===== config.mk =====
export PLATFORM = ihp-sg13g2
export DESIGN_NAME = store_commit_buffer
export DESIGN_NICKNAME = d
export VERILOG_FILES = /design/src/rtl/store_commit_buffer_pkg.sv /design/src/rtl/store_commit_buffer_sb_fifo.sv /design/src/rtl/store_commit_buffer.sv
export SDC_FILE = /design/constraint.sdc
export NUM_CORES = 1
export LEC_CHECK = 0
export BUFFER_PORTS_ARGS = -buffer_cell sg13g2_buf_2
export CORE_ASPECT_RATIO = 1.4
export CORE_MARGIN = 20
export CORE_UTILIZATION = 45
export DETAILED_ROUTE_END_ITERATION = 8
export GPL_ROUTABILITY_DRIVEN = 0
export GPL_TIMING_DRIVEN = 0
export PLACE_DENSITY_LB_ADDON = 0.12
export RECOVER_POWER = 100
export SYNTH_ARGS = -nofsm -noshare
export SYNTH_HDL_FRONTEND = slang
export SYNTH_SLANG_ARGS = --single-unit

===== constraint.sdc =====
create_clock -name clk -period 1.3 [get_ports clk]
set_input_delay 0.26 -clock clk [delete_from_list [all_inputs] [get_ports clk]]
set_output_delay 0.26 -clock clk [all_outputs]
set_load 0.1 [all_outputs]

===== src/rtl/store_commit_buffer_pkg.sv =====
// Shared types for the store commit buffer: entry layout, access sizes, FSM states and
// the byte-lane formatter that the STQ/LSU reuse.
`ifndef XLEN
`define XLEN 32
`endif
`ifndef STQ_WIDTH
`define STQ_WIDTH 4
`endif

package store_commit_buffer_pkg;

   localparam int unsigned XLEN      = `XLEN;
   localparam int unsigned STQ_WIDTH = `STQ_WIDTH;

   typedef enum logic [1:0] {
      MemByte = 2'd0,
      MemHalf = 2'd1,
      MemWord = 2'd2
   } mem_size_e;

   typedef enum logic [1:0] {
      StIdle,
      StReq,
      StWait
   } sb_state_e;

   typedef struct packed {
      logic [XLEN-3:0]      word_addr;
      logic [31:0]          data;
      logic [3:0]           be;
      logic [STQ_WIDTH-1:0] stq_tag;
   } sb_entry_t;

   typedef struct packed {
      logic [3:0]  be;
      logic [31:0] data;
   } lane_t;

   // Half and word accesses are forced onto their natural alignment; size 3 acts as word.
   function automatic lane_t lane_format(input logic [1:0] size, input logic [1:0] addr_lo,
                                         input logic [31:0] data);
      lane_t      r;
      logic [1:0] off;
      case (size)
         MemByte: begin
            off    = addr_lo;
            r.be   = 4'b0001 << off;
            r.data = {24'b0, data[7:0]} << {off, 3'b000};
         end
         MemHalf: begin
            off    = {addr_lo[1], 1'b0};
            r.be   = 4'b0011 << off;
            r.data = {16'b0, data[15:0]} << {off, 3'b000};
         end
         default: begin
            r.be   = 4'hF;
            r.data = data;
         end
      endcase
      return r;
   endfunction

endpackage


===== src/rtl/store_commit_buffer_sb_fifo.sv =====
// In-order store buffer storage: wrap-bit pointers, full/empty, head read and per-entry
// word address / byte enables for the load probe.
module sb_fifo
   import store_commit_buffer_pkg::*;
#(
   parameter int unsigned DEPTH = 4,
   parameter int unsigned WIDTH = 2
) (
   input  logic                            clk,
   input  logic                            rst_n,
   input  logic                            push,
   input  sb_entry_t                       push_entry,
   input  logic                            pop,
   output sb_entry_t                       head,
   output logic                            full,
   output logic                            empty,
   output logic [DEPTH-1:0]                ent_valid,
   output logic [DEPTH-1:0][XLEN-3:0]      ent_word_addr,
   output logic [DEPTH-1:0][3:0]           ent_be
);

   sb_entry_t        mem_q [DEPTH];
   logic [WIDTH:0]   wr_ptr_q, rd_ptr_q;
   logic [WIDTH:0]   count;
   logic [WIDTH-1:0] offset [DEPTH];

   assign count = wr_ptr_q - rd_ptr_q;
   assign full  = (count == (WIDTH+1)'(DEPTH));
   assign empty = (count == '0);
   assign head  = mem_q[rd_ptr_q[WIDTH-1:0]];

   always_ff @(posedge clk or negedge rst_n) begin
      if (!rst_n) begin
         wr_ptr_q <= '0;
         rd_ptr_q <= '0;
      end else begin
         if (push && !full) wr_ptr_q <= wr_ptr_q + 1'b1;
         if (pop && !empty) rd_ptr_q <= rd_ptr_q + 1'b1;
      end
   end

   always_ff @(posedge clk) begin
      if (push && !full) mem_q[wr_ptr_q[WIDTH-1:0]] <= push_entry;
   end

   // An entry is live when its distance from the head is below the occupancy.
   always_comb begin
      for (int i = 0; i < DEPTH; i++) begin
         offset[i]        = WIDTH'(i) - rd_ptr_q[WIDTH-1:0];
         ent_valid[i]     = ({1'b0, offset[i]} < count);
         ent_word_addr[i] = mem_q[i].word_addr;
         ent_be[i]        = mem_q[i].be;
      end
   end

endmodule


===== src/rtl/store_commit_buffer.sv =====
// Drains retired stores from the STQ into the dcache, one write outstanding at a time.
// Optional SB_PROBE_BYTE_EN: load probe also requires byte-enable overlap.
module store_commit_buffer
   import store_commit_buffer_pkg::*;
#(
   parameter int unsigned SB_DEPTH = 4,
   parameter int unsigned SB_WIDTH = 2
) (
   input  logic                  clk,
   input  logic                  rst_n,
   input  logic                  fire_st_valid,
   output logic                  fire_st_ready,
   input  logic [`XLEN-1:0]      fire_st_addr,
   input  logic [`XLEN-1:0]      fire_st_data,
   input  logic [2:0]            fire_st_data_size,
   input  logic [`STQ_WIDTH-1:0] fire_st_stq_tag,
   output logic                  mem_req_valid,
   input  logic                  mem_req_ready,
   output logic [`XLEN-1:0]      mem_req_addr,
   output logic [31:0]           mem_req_data,
   output logic [3:0]            mem_req_be,
   input  logic                  mem_resp_valid,
   output logic                  st_done_valid,
   output logic [`STQ_WIDTH-1:0] st_done_stq_tag,
   input  logic                  probe_valid,
   input  logic [`XLEN-1:0]      probe_addr,
   input  logic [2:0]            probe_size,
   output logic                  probe_hit,
   output logic                  sb_empty
);

   sb_state_e                        state_q;
   sb_entry_t                        push_entry, head;
   lane_t                            push_lane;
   logic                             full, empty, pop;
   logic [SB_DEPTH-1:0]              ent_valid, be_hit;
   logic [SB_DEPTH-1:0][XLEN-3:0]    ent_word_addr;
   logic [SB_DEPTH-1:0][3:0]         ent_be;
   logic                             unused_bits;

   assign push_lane  = lane_format(fire_st_data_size[1:0], fire_st_addr[1:0], fire_st_data);
   assign push_entry = '{word_addr: fire_st_addr[XLEN-1:2], data: push_lane.data,
                         be: push_lane.be, stq_tag: fire_st_stq_tag};

   assign fire_st_ready = !full;
   assign pop           = (state_q == StWait) && mem_resp_valid;
   assign sb_empty      = empty && (state_q == StIdle);

   sb_fifo #(
      .DEPTH (SB_DEPTH),
      .WIDTH (SB_WIDTH)
   ) u_sb_fifo (
      .clk           (clk),
      .rst_n         (rst_n),
      .push          (fire_st_valid && fire_st_ready),
      .push_entry    (push_entry),
      .pop           (pop),
      .head          (head),
      .full          (full),
      .empty         (empty),
      .ent_valid     (ent_valid),
      .ent_word_addr (ent_word_addr),
      .ent_be        (ent_be)
   );

   // The head stays in the FIFO through REQ and WAIT so it remains visible to the probe.
   always_ff @(posedge clk or negedge rst_n) begin
      if (!rst_n) begin
         state_q         <= StIdle;
         mem_req_valid   <= 1'b0;
         mem_req_addr    <= '0;
         mem_req_data    <= '0;
         mem_req_be      <= '0;
         st_done_valid   <= 1'b0;
         st_done_stq_tag <= '0;
      end else begin
         st_done_valid <= 1'b0;
         case (state_q)
            StIdle: begin
               if (!empty) begin
                  state_q       <= StReq;
                  mem_req_valid <= 1'b1;
                  mem_req_addr  <= {head.word_addr, 2'b00};
                  mem_req_data  <= head.data;
                  mem_req_be    <= head.be;
               end
            end
            StReq: begin
               if (mem_req_ready) begin
                  state_q       <= StWait;
                  mem_req_valid <= 1'b0;
               end
            end
            StWait: begin
               if (mem_resp_valid) begin
                  state_q         <= StIdle;
                  st_done_valid   <= 1'b1;
                  st_done_stq_tag <= head.stq_tag;
               end
            end
            default: state_q <= StIdle;
         endcase
      end
   end

`ifdef SB_PROBE_BYTE_EN
   lane_t probe_lane;
   assign probe_lane = lane_format(probe_size[1:0], probe_addr[1:0], '0);
   always_comb begin
      for (int i = 0; i < SB_DEPTH; i++) be_hit[i] = |(ent_be[i] & probe_lane.be);
   end
   assign unused_bits = ^{probe_size[2], probe_lane.data, fire_st_data_size[2]};
`else
   assign be_hit      = '1;
   assign unused_bits = ^{probe_size, probe_addr[1:0], ent_be, fire_st_data_size[2]};
`endif

   always_comb begin
      probe_hit = 1'b0;
      for (int i = 0; i < SB_DEPTH; i++) begin
         if (ent_valid[i] && be_hit[i] && (ent_word_addr[i] == probe_addr[XLEN-1:2])) begin
            probe_hit = 1'b1;
         end
      end
      probe_hit = probe_hit && probe_valid;
   end

endmodule


# ---- After elaboration in Yosys (flattened, before gate mapping)
# Memory sizes are Yosys's and may differ from the RTL's.
# Index checks and enable logic that the tools add are counted.
dict set report word_totals {
  mem_count 1
  output_inout_bits 77
  register_bits 80
  ram_bits 280
}
dict set report classes {
  add_sub_neg 7
  reduce_logical 20
  eq_ne 11
  muxes 16
  n_shift 4
  n_bitwise 1
  magnitude_cmp 4
}
# memory depth width read_ports rd_clocked_by_memory_dff wr line_no
set memory_table {}
lappend memory_table {u_sb_fifo.mem_q 4 70 5 0 1 store_commit_buffer_sb_fifo.sv:22} ;# sb_entry_t mem_q [DEPTH];
# op n
set op_table {}
lappend op_table {{$eq 30x30->1} 4}
lappend op_table {{$pmux 36 s2} 1}
lappend op_table {{$shl 16x5->32} 1}
lappend op_table {{$shl 8x5->32} 1}
lappend op_table {{$lt 2x3->1} 4}
lappend op_table {{$logic_and 1x1->1} 10}
lappend op_table {{$mux 1} 10}
lappend op_table {{$add 3x1->3 const B} 2}
lappend op_table {{$mux 2} 3}
lappend op_table {{$ne 2x2->1 const B} 3}
lappend op_table {{$pmux 2 s3} 1}
lappend op_table {{$reduce_and 3->1} 2}
lappend op_table {{$eq 2x1->1 const B} 2}
lappend op_table {{$logic_not 2->1} 2}
lappend op_table {{$reduce_and 2->1} 2}
lappend op_table {{$shl 1x2->4 const A} 1}
lappend op_table {{$shl 2x2->4 const A} 1}
lappend op_table {{$sub 1x2->2 const A} 2}
lappend op_table {{$sub 2x2->2 const A} 2}
lappend op_table {{$eq 3x3->1 const B} 1}
lappend op_table {{$logic_not 3->1} 1}
lappend op_table {{$sub 3x3->3} 1}
lappend op_table {{$eq 2x2->1 const B} 1}
lappend op_table {{$logic_not 1->1} 2}
lappend op_table {{other kinds (3)} 3}

# ---- Longest topological paths before layout
# Gate-level depths: netlist of the first run.
dict set report depth {
  depth_word 8
  mapped_depth 12
}

# ---- Cells and area by module
# A second synthesis of the first run with hierarchy kept.
dict set report hier_totals {
  hier_cells 1315
  hier_area_um2 32529.4
}
# module cells_per_inst instances seq_area_each_um2 area_each_um2
set modules_own_cells {}
lappend modules_own_cells {sb_fifo 875 1 14010.8 24196.8}
lappend modules_own_cells {store_commit_buffer 440 1 3625.2 8332.6}

# ---- Worst setup path before layout of the first run
# No wires, ideal clock.
dict set report synth_timing {
  path_kind {register -> register}
  startpoint {register u_sb_fifo.wr_ptr_q[2]}
  endpoint {memory u_sb_fifo.mem_q[0][32] in the netlist's numbering}
  t_arrival_ns 2.059
  setup_time_ns 0.133
  period_less_slack_ns 2.192
  stages_incl_launch_ff 11
  path_slack_ns -0.892
  required_ns 1.167
  n_path_buf 4
  cell_sequence {dfrbpq_1 > xor2_1 > nand4_1 > and2_1 > buf_4 > nand3_1 > buf_8 > buf_16 > buf_16 > nand2_2 > o21ai_1}
}
dict set report synth_via {
  elab_chain_len 7
}
# element line_no
set synth_rtl {}
lappend synth_rtl {{start, declared} store_commit_buffer_sb_fifo.sv:23} ;# logic [WIDTH:0] wr_ptr_q, rd_ptr_q;
lappend synth_rtl {{start signal, assigned} store_commit_buffer_sb_fifo.sv:37} ;# if (push && !full) wr_ptr_q <= wr_ptr_q + 1'b1;
lappend synth_rtl {{$sub 3x3->3 (*)} store_commit_buffer_sb_fifo.sv:27} ;# assign count = wr_ptr_q - rd_ptr_q;
lappend synth_rtl {{$eq 3x3->1 (*)} store_commit_buffer_sb_fifo.sv:28} ;# assign full = (count == (WIDTH+1)'(DEPTH));
lappend synth_rtl {{$logic_not 1->1 (*)} store_commit_buffer.sv:45} ;# assign fire_st_ready = !full;
lappend synth_rtl {{net fire_st_ready} store_commit_buffer.sv:12} ;# output logic fire_st_ready,
lappend synth_rtl {{$logic_and 1x1->1} store_commit_buffer.sv:55} ;# .push (fire_st_valid && fire_st_ready),
lappend synth_rtl {{$logic_and 1x1->1 (*)} store_commit_buffer_sb_fifo.sv:43} ;# if (push && !full) mem_q[wr_ptr_q[WIDTH-1:0]] <= push_entry;
lappend synth_rtl {{$mux 1 (*)} store_commit_buffer_sb_fifo.sv:43}
lappend synth_rtl {{$mux 1 (implied by the code) (*)} store_commit_buffer_sb_fifo.sv:43}
lappend synth_rtl {{end, declared} store_commit_buffer_sb_fifo.sv:22}
# Mark *: on every way through the listed nets, which the timed path passes. The rest lies on a longest branch.

==> impl_metrics.toml, run 1 <==
[setup_path]
worstSetupStartpoint = "u_sb_fifo.mem_q[3][61]"
r2r_setup_slack_ps = -510
slowest_delay_ps = 310
cp.required_ps = 1040
end_kind = "output pin"
cp.arrival_ps = 1620
crit_path_max_fanout = 2
rr_worst_depth = 15
critPathKind = "flip-flop to output pin"
worstSetupStartpointType = "flip-flop"
crit_end = "probe_hit"
crit_path_cell_trace = "xnor2_1 > nand4_1 > nor4_1 > a22oi_1 > a21oi_2 > buf_8"
cp_slowest_cell = "xnor2_1"
r2r-end = "u_sb_fifo.mem_q[0][11]"
rr_startpoint = "u_sb_fifo.wr_ptr_q[0]"

[sta]
worstMarginPinSlew_ps = 632
fin_crit_ps = 1880
slew_violations = 0
rsz0062_at_grt = "true"
setup_viol = 356
fanout_violations = 0
setup-tns-final_ps = -140200
slew_headroom_pct = 74.8
clock_skew_ps = 12.5
fmax_ghz = 0.533
min_period_over_period_pct = 144
hold_viol = 0
setup_ws_ps = -576

[finish]
nNetsFinal = 2052
fillerInstances = 3438
multi_input_area_sq_um = 12600
layout_commonest_cell = "dfrbpq_1"
final_cell_mix = "dfrbpq_1 (355), tiehi (280), mux2_1 (210)"
register_area_sq_um = 17600
final_cell_area_sq_um = 41000
diodes = 0
fin_util_pct = 58.8
area_delta_synth_final_pct = 28.2
drive_gt1_share_pct = 20.7

[synth]
netlist_area_sq_um = 32000
yosys.cell_types.count = 30
yosysSeqAreaShare_pct = 55.1
synth_area_per_cell_sq_um = 24.3
yosysWarnings = 1
netlist_instances = 1318
ys_seq_elements = 360

[clocking]
cts.sink_count = 360
cts_buffers = 54
path_clk_slew_ps = 30
hold_buffers = 0
cts-root-buf = "buf_16"
clock_latency_ps = 280
cts_tree = "done"
cts_max_level = 3
clk_path_buf_depth = 3

[grt]
grt_max_degree = 9
antenna_found_initial = 0
gr-total-overflow = 0
grt_pass1_vias = 12600
grt_pass1_wl_microns = 107000
track_usage_pct = 10.5

[drt]
dr.pass1.iters = 4
routed_wl_microns = 76300
first_iter_violations = 577
route.detailed.drc = 0
drtAntennaViolNets = 0
wl_per_cell_microns = 39.3
via_per_inst = 6.18
via_count = 12000

[power_and_ir_drop]
p_switching_mw = 16.5
clock_power_share_pct = 17.4
powerDensity_nw_per_um2 = 1360
irDropWorstVdd_mv = 21.7
leakage_nw = 2150
total_power_mw = 56.0
power_frac_seq_pct = 43.9
power_frac_comb_pct = 38.7
p_int_mw = 39.5
switching_share_pct = 29.4

[floorplanning]
initial_core_util_pct = 45.8
n_tap_cell = 0
die_y_microns = 355
die_w_microns = 265
dieArea_sq_um = 94300
row_count = 82
io-pin-count = 189
core_area_sq_um = 69800

[placement]
place_area_sq_um = 36300
dp_hpwl_microns = 60700
portBuffers = 179
dp_slack_ps = -1210

[run]
max_cap_violations = 0

[status]
outcome = "finished, violations left"
violations = "negative setup slack"

[worst_hold_path]
hold_path_class = "input pin to flip-flop"
==> final cells by class <==
type                            count  share of cell area, %
Buffer                             93                   5.00
Clock buffer                       57                   6.30
Inverter                           10                  0.133
Multi-Input combinational cell    853                   30.7
Sequential cell                   360                   43.0
Tie cell                          282                   4.99
Timing Repair Buffer              286                   9.81
==> synthesized netlist by cell type <==
| cell type | count | area share (%) |
|---|---|---|
| buf_16 | 11 | 1.6 |
| buf_4 | 9 | 0.41 |
| dfrbpq_1 | 360 | 55 |
| a22oi_1 | 19 | 0.64 |
| nand4_1 | 18 | 0.61 |
| nand2_2 | 70 | 2.4 |
| mux2_1 | 210 | 12 |
| tielo | 1 | 0.023 |
| a21oi_1 | 12 | 0.34 |
| and2_1 | 10 | 0.28 |
| a221oi_1 | 8 | 0.36 |
| nand2_1 | 102 | 2.3 |
| buf_8 | 38 | 2.8 |
| nor4_2 | 1 | 0.068 |
| nand3b_1 | 2 | 0.079 |
| nand2b_1 | 3 | 0.085 |
| inv_1 | 10 | 0.17 |
| o21ai_1 | 154 | 4.4 |
| buf_1 | 26 | 0.59 |
| mux4_1 | 70 | 8.3 |
| xor2_1 | 78 | 3.5 |
| tiehi | 1 | 0.023 |
| or2_1 | 1 | 0.028 |
| and3_1 | 2 | 0.079 |
| nand3_1 | 8 | 0.23 |
| nor2_1 | 7 | 0.16 |
| nor4_1 | 23 | 0.78 |
| xnor2_1 | 51 | 2.3 |
| nor3_1 | 4 | 0.11 |
| buf_2 | 9 | 0.26 |
==> per-layer routing <==
layer	track usage, %	vias up	wire (microns)
Metal1	-	6065	-
Metal3	15.6	195	31900
Metal2	27.3	5740	42700
Metal5	0	-	2
Metal4	0.162	2	1780
==> critical path, delay by kind of cell (launching register included) <==
| kind | cells | cell delay, ps |
|---|---|---|
| and+or+nand+nor | 2 | 470 |
| xor gates and xnor gates | 1 | 310 |
| AOI/OAI and AO/OA | 2 | 240 |
| DFF | 1 | 190 |
| buffers and inverters | 1 | 120 |
==> logic make-up (layout without fill, tap and decap cells) <==
group           Yosys count  in the layout  synth area share, %
compound gates          193            193                 5.72
xor+xnor                129            129                 5.85
buf+inv                 103            446                 5.79
flops                   360            360                 55.1
mux                     280            280                 20.3
other cells               2            282               0.0454
simple gates            251            251                 7.22
==> how the worst min path moves through the flow <==
stage,startpoint,end,depth (start not counted)
floorplan,u_sb_fifo.mem_q[1][5],u_sb_fifo.mem_q[1][5],2
detailed placement,u_sb_fifo.mem_q[1][29],u_sb_fifo.mem_q[1][29],2
CTS,mem_resp_valid,state_q[1],2
global placement,u_sb_fifo.mem_q[0][23],u_sb_fifo.mem_q[0][23],2
finish,mem_resp_valid,state_q[1],2
global route,mem_resp_valid,state_q[1],2
==> per-stage QoR <==
step	hold slack (ps)	cells
final	149	1941
after global routing	125	1941
after CTS	103	1935
after detailed placement	275	1867
after global placement	271	1777
after floorplan	262	1598
==> flip-flops by register name (all words and copies together) (netlist names) <==
name	flops
mem_req_addr	30
mem_req_be	4
mem_req_data	32
mem_req_valid	1
st_done_stq_tag	4
st_done_valid	1
state_q	2
u_sb_fifo.mem_q	280
u_sb_fifo.rd_ptr_q	3
u_sb_fifo.wr_ptr_q	3
==> power by group through the flow <==
stage / Sequential, mW / Clock [mW] / Combinational (mW)
after floorplan: 27.3 / 0 / 11.4
after global placement: 24.6 / 0 / 18.7
after detailed placement: 24.7 / 0 / 19.4
after CTS: 24.6 / 9.79 / 21.1
after global routing: 25.0 / 10.2 / 22.9
final: 24.6 / 9.73 / 21.7
==> what timing repair did <==
item                       in CTS  in global routing
gates resized for setup       184                 77
setup endpoints to repair     358                365
setup buffers                  11                 10
gates cloned                    0                  0
pin swaps                      18                  9
(Power assumes the default switching activity.)
==> run 2, diff against run 1 <==
Settings changed: CORE_MARGIN 20 to 22, CORE_UTILIZATION 45 to 25.
==> impl_metrics.toml, run 2 (synthesis results as in run 1) <==
[status]
outcome = "finished, violations left"
violations = "negative setup slack"

[placement]
dp_slack_ps = -1300
portBuffers = 179
dp_hpwl_microns = 71800

[floorplanning]
n_tap_cell = 0
dieArea_sq_um = 162000
die_w_microns = 346
initial_core_util_pct = 25.3
io-pin-count = 189
row_count = 111
die_y_microns = 467
core_area_sq_um = 127000

[run]
max_cap_violations = 0

[sta]
rsz0062_at_grt = "true"
slew_violations = 0
fanout_violations = 0
hold_viol = 0
clock_skew_ps = 11.3
fin_crit_ps = 1980
setup_viol = 354
setup_ws_ps = -679
slew_headroom_pct = 75.2
fmax_ghz = 0.505
min_period_over_period_pct = 152
worstMarginPinSlew_ps = 622

[drt]
route.detailed.drc = 0
drtAntennaViolNets = 0
via_count = 11800
first_iter_violations = 512
dr.pass1.iters = 4
via_per_inst = 6.06
wl_per_cell_microns = 45.9
routed_wl_microns = 89300

[clocking]
cts_buffers = 54
cts_max_level = 3
cts-root-buf = "buf_16"
clock_latency_ps = 290
cts_tree = "done"
cts.sink_count = 360
path_clk_slew_ps = 30
clk_path_buf_depth = 3

[finish]
largest_reg_flops = 280
final_cell_mix = "dfrbpq_1 (355), tiehi (280), mux2_1 (210)"
layout_commonest_cell = "dfrbpq_1"
drive_gt1_share_pct = 21.3
diodes = 0
fillerInstances = 8067
nNetsFinal = 2056
fin_util_pct = 32.4
area_delta_synth_final_pct = 28.3

[worst_hold_path]
hold_depth = 2
hold_path_class = "input pin to flip-flop"

[grt]
track_usage_pct = 7.18
antenna_found_initial = 1
gr-total-overflow = 0
grt_max_degree = 9
grt_pass1_wl_microns = 123000
grt_pass1_vias = 13100

[setup_path]
rr_worst_depth = 10
cp_slowest_cell = "nand4_1"
r2r_setup_slack_ps = -380
critPathKind = "flip-flop to output pin"
slowest_delay_ps = 270
cp.arrival_ps = 1720
worstSetupStartpointType = "flip-flop"
end_kind = "output pin"
cp.required_ps = 1040
crit_path_max_fanout = 3
crit_path_cell_trace = "xor2_1 > nor4_1 > nand4_1 > a21oi_1 > a22oi_1 > a21oi_2 > buf_8"

[power_and_ir_drop]
powerDensity_nw_per_um2 = 1380
irDropWorstVdd_mv = 23.4
leakage_nw = 5660
==> run 2: area by class of cell <==
cell class	count	area [sq um]	area share [%]
buffer	90	2050	4.99
clock buffer	57	2590	6.30
inverter	10	54.4	0.133
multi-input combinational	853	12600	30.7
sequential	360	17600	43.0
tie	282	2050	4.99
timing repair buffer	293	4070	9.91
==> run 2: timing repair <==
item / in CTS / in global routing
cloned: 0 / 0
setup buffers: 20 / 10
endpoints found under the hold margin: 0 / 0
hold buffers: 0 / 0
endpoints found under the setup margin: 387 / 397
pin swaps: 22 / 11
gates resized for setup: 208 / 67
==> run 2: worst paths after layout <==
kind,startpoint,endpoint
setup reg to reg,u_sb_fifo.wr_ptr_q[2],mem_req_data[19]
max in group asynchronous,rst_n,mem_req_addr[22]
min in group asynchronous,rst_n,mem_req_addr[20]
setup / recovery,u_sb_fifo.mem_q[2][44],probe_hit
hold / removal,mem_resp_valid,state_q[1]
hold reg to reg,u_sb_fifo.mem_q[1][29],u_sb_fifo.mem_q[1][29]
==> run 2: power by group <==
group	switching, mW	internal (mW)
logic	11.2	11.1
registers	2.30	22.3
clock network	3.53	6.38
total	17.0	39.8
==> run 2: metrics by stage <==
| stage | hold WS, ps | area [sq um] | cells | total power [mW] | setup TNS [ps] |
|---|---|---|---|---|---|
| finish | 131 | 41000 | 1945 | 56.8 | -83160 |
| global placement | 271 | 35700 | 1777 | 44.2 | -148600 |
| floorplan | 262 | 34100 | 1598 | 38.6 | -236620 |
| global route | 69.7 | 41000 | 1945 | 59.3 | -124510 |
| CTS | 64.8 | 40500 | 1939 | 57.0 | -94870 |
| detailed placement | 274 | 36300 | 1866 | 45.0 | -312480 |
==> run 2: critical path: cells and delay by family (launching register included) <==
family,cells,cell delay [ps]
AOI/OAI and AO/OA,3,370
xor gates and xnor gates,1,250
buffers and inverters,1,130
DFF,1,200
and+or+nand+nor,2,490
==> run 2: routing by layer <==
| layer | share of wire (%) | GRT usage [%] | routed length (microns) |
|---|---|---|---|
| Metal2 | 55 | 18.2 | 48900 |
| Metal3 | 43 | 11.1 | 38700 |
| Metal4 | 2.0 | 0.174 | 1770 |
| Metal5 | 0 | 0 | 0 |
